### config.mk
export PLATFORM = ihp-sg13g2
export DESIGN_NAME = fixed_to_float
export DESIGN_NICKNAME = d
export VERILOG_FILES = /design/src/rtl/fixed_to_float.sv
export SDC_FILE = /design/constraint.sdc
export NUM_CORES = 1
export LEC_CHECK = 0
export BUFFER_PORTS_ARGS = -buffer_cell sg13g2_buf_2
export CORE_ASPECT_RATIO = 1.2
export CORE_UTILIZATION = 54
export DETAILED_ROUTE_END_ITERATION = 6
export PLACE_DENSITY = 0.87
export SYNTH_ARGS = -nofsm -noshare
export SYNTH_HDL_FRONTEND = slang
export SYNTH_SLANG_ARGS = --single-unit
### constraint.sdc
create_clock -name clk -period 1.45 [get_ports clk]
set_input_delay 0.2175 -clock clk [delete_from_list [all_inputs] [get_ports clk]]
set_output_delay 0.2175 -clock clk [all_outputs]
set_load 0.03 [all_outputs]
### src/rtl/fixed_to_float.sv
// fixed_to_float: iterative unsigned fixed-point to IEEE-754 single-precision converter
module fixed_to_float #(
  parameter int FRACS = 20,
  parameter int INTS = 1,
  parameter int WIDTH = INTS + FRACS
) (
  input  logic        clk,
  input  logic        reset,
  input  logic        clk_en,
  input  logic        start,
  input  logic [31:0] dataa,
  output logic        done,
  output logic [31:0] result
);
  localparam int CW = $clog2(WIDTH);
  typedef enum logic {IDLE, NORM} state_t;
  state_t state;
  logic [WIDTH-1:0] sreg;
  logic [CW-1:0] cnt;
  logic [31:0] al;
  logic [7:0] expo;
  logic unused;
  always_comb begin
    al = 32'(sreg) << (33 - WIDTH);
    expo = 8'(126 + INTS) - 8'(cnt);
    unused = ^{dataa, al[8:0]};
  end
  always_ff @(posedge clk)
    if (reset) begin
      state <= IDLE;
      done <= 1'b0;
      result <= '0;
      sreg <= '0;
      cnt <= '0;
    end else if (clk_en) begin
      done <= 1'b0;
      if (state == IDLE) begin
        if (start) begin
          sreg <= dataa[WIDTH-1:0];
          cnt <= '0;
          state <= NORM;
        end
      end else if (sreg == '0) begin
        result <= '0;
        done <= 1'b1;
        state <= IDLE;
      end else if (sreg[WIDTH-1]) begin
        result <= {1'b0, expo, al[31:9]};
        done <= 1'b1;
        state <= IDLE;
      end else begin
        sreg <= sreg << 1;
        cnt <= cnt + 1'b1;
      end
    end
endmodule
# == Word-level counts from Yosys, hierarchy flattened ==
# Cells that the tools add are included.
# op_classes
n_eq_ne,2
n_addsub,2
mux,17
n_reduce_logical,6
# ops
operator,n
21-bit 2-to-1 mux,4
32-bit 2-to-1 mux,2
21-bit zero test,1
5-bit 2-to-1 mux,4
"7-bit by 5-bit subtractor with 8-bit output, first input constant",1
1-bit 2-to-1 mux,7
3-bit AND reduction,2
"5-bit by 1-bit adder with 5-bit output, second input constant",1
"2-bit inequality test, second input constant",2
4-bit AND reduction,1
2-bit nonzero test,2
# totals
register_bits,60
input_bits,36
wordCells,33
output_inout_bits,33

# == Longest topological paths before layout ==
# Gate-level depths: netlist (run 1).
# depth
word_depth,4
mapped_depth,7
ltp_nobuf,5

# == Least setup slack after synthesis (run 1) ==
# No wires, ideal clock.
# synth_path
kind,register to register
startpoint,register sreg[0]
endpoint,register result[23]
path_stages_with_launch,8
path_slack_ps,316
arrival_time_ps,1008
setup_time_ps,126
synth_period_minus_slack_ps,1134
t_required_ps,1324
path_cell_list,dfrbpq_1 nor4_1 nand4_1 o21ai_1 buf_8 buf_8 nand3b_1 a21oi_1
# synth_via
elab_chain_cells,3
word_cells_on_any_way,4
# synth_lines
element,line,source
"start, declared",18,logic [WIDTH-1:0] sreg;
"start signal, assigned",39,sreg <= dataa[WIDTH-1:0];
"start signal, assigned",52,sreg <= sreg << 1;
21-bit zero test (*),43,end else if (sreg == '0) begin
2-bit nonzero test (no line),-,
3-bit AND reduction (no line),-,
"end signal, assigned",48,"result <= {1'b0, expo, al[31:9]};"
"end, declared",13,output logic [31:0] result
# Every way passes the cells marked *; elsewhere a longest branch is shown, timed or not.
# A chain may end at the register's enable or synchronous reset.

# == Final worst setup path (run 1) ==
# layout_path
startpoint,register sreg[12]
endpoint,register sreg[14]
# layout_via
elab_chain_cells,3
# layout_lines
element,line
21-bit zero test,43
2-bit inequality test (no line),-
4-bit AND reduction (no line),-
# No other way between the ends.

==> results of run 1 <==
-- how the worst min path moves through the flow --
stage | start | end | slack [ns] | cells after the start
after floorplan | sreg[20] | sreg[20] | 0.29 | 2
after global placement | result[24] | result[24] | 0.29 | 2
after detailed placement | result[28] | result[28] | 0.30 | 2
after CTS | reset | result[27] | 0.11 | 2
after global routing | reset | result[24] | 0.11 | 2
final | reset | result[27] | 0.12 | 2
-- routing by layer --
layer,track usage (%),vias up
Metal1,-,1339
Metal2,21.8,1125
Metal3,11.2,86
Metal4,0.166,2
Metal5,0,-
-- cells in the final DEF (no fill, tap or decap), types with 5 or more instances in the layout --
master | Yosys | final
a21oi_1 | 34 | 34
buf_1 | 19 | 36
buf_2 | 3 | 58
buf_4 | 3 | 10
dfrbpq_1 | 54 | 54
inv_1 | 7 | 9
nand2_1 | 10 | 10
nand3_1 | 22 | 22
nand3b_1 | 5 | 5
nor2_1 | 23 | 23
nor3_1 | 40 | 40
o21ai_1 | 54 | 54
tiehi | 1 | 54
tielo | 1 | 5
-- final cells by class --
cell class	instances	share of cell area, %
clock buffer	9	2.13
clock inverter	2	0.177
inverter	7	0.621
multi-input combinational	213	32.4
sequential	54	43.1
tie	59	6.98
timing repair buffer	99	14.6
-- cell families after synthesis --
group / share of synthesized area [%]
compound gates: 17.0
buf+inv: 7.78
flops: 53.0
mux: 0.364
other cells: 0.291
simple gates: 21.6
-- power groups by stage --
stage               sequential (mW)  combinational, mW  clock (mW)
CTS                            2.13              0.328       0.551
finish                         2.13              0.343       0.529
global placement               2.15              0.315           0
global route                   2.13              0.384       0.595
floorplan                      2.14              0.244           0
detailed placement             2.15              0.327           0
-- synth_stat cells (2+ instances only) --
cell      number
a22oi_1        2
buf_2          3
nand3b_1       5
nor4_1         5
or2_1          2
nand2_1       10
buf_8          6
inv_1          7
nand2b_1       4
nor3_1        40
and2_1         3
a21oi_1       34
nand3_1       22
dfrbpq_1      54
nand4_1        2
nor2_1        23
buf_4          3
o21ai_1       54
buf_1         19
-- worst reg2reg max path, stage by stage (launching register included) --
cell	delay, ns
dfrbpq_1	0.22
nor4_2	0.23
nand4_1	0.18
o21ai_1	0.16
buf_2	0.15
buf_1	0.11
nor3_1	0.05
nor3_1	0.13
-- registers in the layout (all words and copies together) (netlist names) --
| register | count |
|---|---|
| sreg | 21 |
| done | 1 |
| result | 26 |
| cnt | 5 |
| state | 1 |
-- stage by stage --
stage	hold WS [ns]	util [%]	instances
final	0.124	68.8	443
after global routing	0.106	68.8	443
after CTS	0.109	68.2	441
after detailed placement	0.298	66.6	430
after global placement	0.290	66.6	430
after floorplan	0.289	-	364
-- timing repair --
item / in CTS / in global routing
gates resized for setup: 0 / 5
setup endpoints to repair: 0 / 47
hold buffers: 0 / 0
setup buffers: 0 / 2
==> flow_metrics.env, run 1 <==
export IMPL_outcome="finished, final reports clean"
export IMPL_clk_latency_ns=0.23
export IMPL_routed_wirelength_um=9720
export IMPL_cts_tree="built"
export IMPL_syn_inst=307
export IMPL_postRouteAntennaNets=0
export IMPL_r2r_worst_path_cells=7
export IMPL_die_w_um=123
export IMPL_rsz0062_at_grt="yes"
export IMPL_clock_root_buffer="buf_4"
export IMPL_path_class="flip-flop to flip-flop"
export IMPL_vias=2552
export IMPL_die_y_um=140
export IMPL_clock_skew_ns=0.00508
export IMPL_grt_pass1_wl_um=15500
export IMPL_cp_start_kind="flip-flop"
export IMPL_reg2reg_from="sreg[12]"
export IMPL_grt_pass1_vias=2581
export IMPL_tightest_slew_ns=0.406
export IMPL_area_growth_pct=22.9
export IMPL_slowest_delay_ns=0.23
export IMPL_antenna_cells=0
export IMPL_leakage_nw=204
export IMPL_routed_top_layer="Metal5"
export IMPL_h_tree_depth=3
export IMPL_tns_ns=0
export IMPL_layout_min_cycle_time_ns=1.39
export IMPL_rr_endpoint="sreg[14]"
export IMPL_drv_slew=0
export IMPL_hold_viol=0
export IMPL_required_ns=1.54
export IMPL_cts_sinks=54
export IMPL_p_int_mw=2.45
export IMPL_rows=27
export IMPL_metal4_wirelength_um=525
export IMPL_cts_clk_slew_worst_paths_ns=0.05
export IMPL_dr_wl_metal3_um=3990
export IMPL_dp_hpwl_um=7760
export IMPL_power_switching_uw=554
export IMPL_synthFlopType="dfrbpq_1"
export IMPL_seq_area_um2=2650
export IMPL_critPathMaxFanout=6
export IMPL_finalSetupViolCount=0
export IMPL_syn_cell_area_um2=4990
export IMPL_routedWlPerCell_um=21.9
export IMPL_hold_path_class="input port to flip-flop"
export IMPL_final_nets=479
export IMPL_cts_buffers=9
export IMPL_pin_count=69
export IMPL_power_density_nw_per_um2=489
export IMPL_drc=0
export IMPL_synth_top_area_cell="dfrbpq_1"
export IMPL_power_mw=3.00
export IMPL_core_area_um2=8920
export IMPL_grt_ovfl_total=0
export IMPL_initial_utilization_pct=56.0
export IMPL_reg2reg_slack_ns=0.06
export IMPL_arrival_ns=1.47
export IMPL_crit_start="sreg[12]"
export IMPL_drive_gt1_share_pct=17.6
export IMPL_fanout_violations=0
export IMPL_maxSlewHeadroom_pct=83.8
export IMPL_grt_max_degree=9
export IMPL_cp_depth=7
export IMPL_crit_path_end_kind="flip-flop"
export IMPL_p_seq_share_pct=70.9
export IMPL_synth_area_top_cells="dfrbpq_1 (53%), o21ai_1 (9.8%), nor3_1 (7.3%)"
export IMPL_drt_vias_per_instance=5.76
export IMPL_grt_usage_pct=7.92
export IMPL_post_dp_cell_area_um2=5930
export IMPL_period_share_pct=95.7
export IMPL_ys_warn_count=1
export IMPL_swShare_pct=18.5
export IMPL_postLayoutSetupSlackWorst_ns=0.0627
export IMPL_place_ws_ns=0.0276
export IMPL_stdcell_area_um2=6140
export IMPL_gp_congestion=0.483
export IMPL_timing_fmax_mhz=721
export IMPL_path_buf_inv=2
export IMPL_vdd_drop_max_uv=4990
export IMPL_cp_endpoint="sreg[14]"
export IMPL_fillers=432
export IMPL_ys_ff_latch=54
export IMPL_crit_path_top_delay_cell="nor4_2"
export IMPL_crit_path_frequent_cell="nor3_1"
export IMPL_ctsLongestPathBuffers=2
export IMPL_crit_chain="nor4_2, nand4_1, o21ai_1, buf_2, buf_1, nor3_1, nor3_1"
export IMPL_synth_area_per_cell_um2=16.3
export IMPL_multi_input_area_um2=1990
export IMPL_drtIter0Drc=219
export IMPL_drtPass1Iterations=4
export IMPL_p_comb_share_pct=11.4
export IMPL_antenna_found_initial=0
export IMPL_cp_top_family="simple AND/OR/NAND/NOR gates"
export IMPL_port_buffers=52
export IMPL_ys_seq_area_share_pct=53.0
export IMPL_synthDistinctLibCells=28
export IMPL_tapCellCount=0
export IMPL_p_clk_share_pct=17.6
export IMPL_routedLengthmetal2_um=5160
export IMPL_cap_violations=0
export IMPL_die_area_um2=17200
export IMPL_synth_top_cell_area_share_pct=53.0
No activity file was read; power rests on OpenSTA's default activity.
==> run 2, diff against run 1 <==
--- a/config.mk
+++ b/config.mk
@@ -8,6 +8,7 @@
 export BUFFER_PORTS_ARGS = -buffer_cell sg13g2_buf_2
 export CORE_ASPECT_RATIO = 1.2
 export CORE_UTILIZATION = 54
+export CTS_BUF_LIST = sg13g2_buf_8 sg13g2_buf_16
 export DETAILED_ROUTE_END_ITERATION = 6
 export PLACE_DENSITY = 0.87
 export SYNTH_ARGS = -nofsm -noshare
==> run 2 against run 1 <==
  * Clock skew down 0.0023 ns
  * Global-route usage grew 0.26 points
  * Sequential share of layout area fell by 0.57 points
  * Highest routed layer unchanged
==> flow_metrics.env, run 2 (same netlist as run 1, synthesis figures left out) <==
export IMPL_fanout_violations=0
export IMPL_mostFrequentLayoutCell="buf_2"
export IMPL_crit_path_end_kind="flip-flop"
export IMPL_leakage_nw=203
export IMPL_rsz0062_at_grt="yes"
export IMPL_grt_pass1_wl_um=15900
export IMPL_postRouteAntennaNets=0
export IMPL_drive_gt1_share_pct=17.6
export IMPL_rows=27
export IMPL_dp_hpwl_um=7760
export IMPL_cts_tree="built"
export IMPL_drt_vias_per_instance=5.82
export IMPL_drc=0
export IMPL_h_tree_depth=3
export IMPL_final_nets=479
export IMPL_initial_utilization_pct=56.0
export IMPL_final_cell_mix="buf_2 (58), o21ai_1 (54), dfrbpq_1 (54), tiehi (54), nor3_1 (40)"
export IMPL_path_class="flip-flop to flip-flop"
export IMPL_reg2reg_from="sreg[11]"
export IMPL_vias=2578
export IMPL_power_mw=3.29
export IMPL_hold_buffers=0
export IMPL_holdPathEnd="result[27]"
export IMPL_layout_min_cycle_time_ns=1.40
export IMPL_r2r_worst_path_cells=7
export IMPL_reg_top3="result: 26 flops, sreg: 21 flops, cnt: 5 flops"
export IMPL_grt_pass1_vias=2600
export IMPL_core_area_um2=8920
export IMPL_holdWs_ns=0.178
export IMPL_tapCellCount=0
export IMPL_largest_reg_flops=26
export IMPL_drtPass1Iterations=4
export IMPL_timing_fmax_mhz=715
export IMPL_cts_clk_slew_worst_paths_ns=0.03
export IMPL_period_share_pct=96.5
export IMPL_cap_violations=0
export IMPL_arrival_ns=1.44
export IMPL_power_density_nw_per_um2=529
export IMPL_clock_skew_ns=0.00279
export IMPL_die_area_um2=17200
export IMPL_final_util_pct=69.7
export IMPL_clk_latency_ns=0.18
export IMPL_hold_viol=0
export IMPL_routed_wirelength_um=9900
export IMPL_grt_max_degree=9
export IMPL_routedWlPerCell_um=22.4
export IMPL_regMostFlops="result"
export IMPL_critPathMaxFanout=8
export IMPL_die_w_um=123
export IMPL_dp_cells=430
export IMPL_gp_congestion=0.483
export IMPL_worstHoldStart="reset"
export IMPL_antenna_cells=0
export IMPL_drv_slew=0
export IMPL_required_ns=1.49
export IMPL_antenna_found_initial=0
export IMPL_finalSetupViolCount=0
export IMPL_pin_count=69
export IMPL_hold_path_class="input port to flip-flop"
export IMPL_clock_root_buffer="buf_8"
export IMPL_grt_usage_pct=8.18
export IMPL_vdd_drop_max_uv=5180
export IMPL_cp_start_kind="flip-flop"
export IMPL_cts_buffers=9
export IMPL_ctsLongestPathBuffers=2
export IMPL_area_growth_pct=24.6
export IMPL_final_cells=443
export IMPL_port_buffers=52
export IMPL_outcome="finished, final reports clean"
export IMPL_drtIter0Drc=227
export IMPL_rr_endpoint="result[6]"
export IMPL_tightest_slew_ns=0.408
export IMPL_grt_ovfl_total=0
export IMPL_cts_sinks=54
export IMPL_whs_path_depth=2
export IMPL_die_y_um=140
export IMPL_maxSlewHeadroom_pct=83.7
export IMPL_reg2reg_slack_ns=0.05
## run 2: changes by cell type in the layout (fill, tap and decap cells not counted)
cell | previous run | this run
buf_8 | 4 | 13
buf_4 | 10 | 1
## run 2: how the worst max path moves through the flow
stage | cells after the start | endpoint | start
5_1_grt | 7 | result[5] | sreg[11]
4_1_cts | 7 | result[6] | sreg[11]
2_1_floorplan | 7 | result[23] | sreg[0]
3_5_place_dp | 7 | result[5] | sreg[11]
6_report | 7 | result[6] | sreg[11]
3_3_place_gp | 7 | result[4] | sreg[1]
## run 2: critical path: stages (launching register included)
cell and delay, ns:
dfrbpq_1 0.21, nor4_2 0.23, nand4_1 0.18, o21ai_1 0.17, buf_2 0.15, buf_2 0.13, nand3_1 0.10, a21oi_1 0.10
## run 2: what timing repair did
item / in CTS / in global routing
setup buffers: 0 / 2
gates resized for setup: 0 / 5
setup endpoints to repair: 0 / 45
## run 2: where the power goes
group	internal, mW	switching, mW
registers	2.10	0.0450
clock network	0.461	0.342
logic	0.129	0.217
## run 2: layer usage
metal | track usage, % | up-vias | wire [µm]
Metal1 | - | 1341 | -
Metal2 | 22.5 | 1151 | 5460
Metal3 | 11.6 | 84 | 4060
Metal4 | 0.194 | 2 | 364
Metal5 | 0 | - | 12
## run 2: per-stage QoR
stage / worst slack [ns] / cell area (µm²) / setup TNS, ns
finish: 0.0504 / 6220 / 0
global route: -0.0182 / 6220 / -0.0329
CTS: 0.00513 / 6160 / 0
detailed placement: 0.0276 / 5930 / 0
global placement: 0.0901 / 5930 / 0
floorplan: 0.316 / 5410 / 0
## run 2: final cells by class
type / instances / area [µm²]
Inverter: 7 / 38.1
Clock inverter: 2 / 10.9
Tie cell: 59 / 428
Sequential cell: 54 / 2650
Multi-Input combinational cell: 213 / 1990
Fill cell: 422 / 2700
Clock buffer: 9 / 212
Timing Repair Buffer: 99 / 896
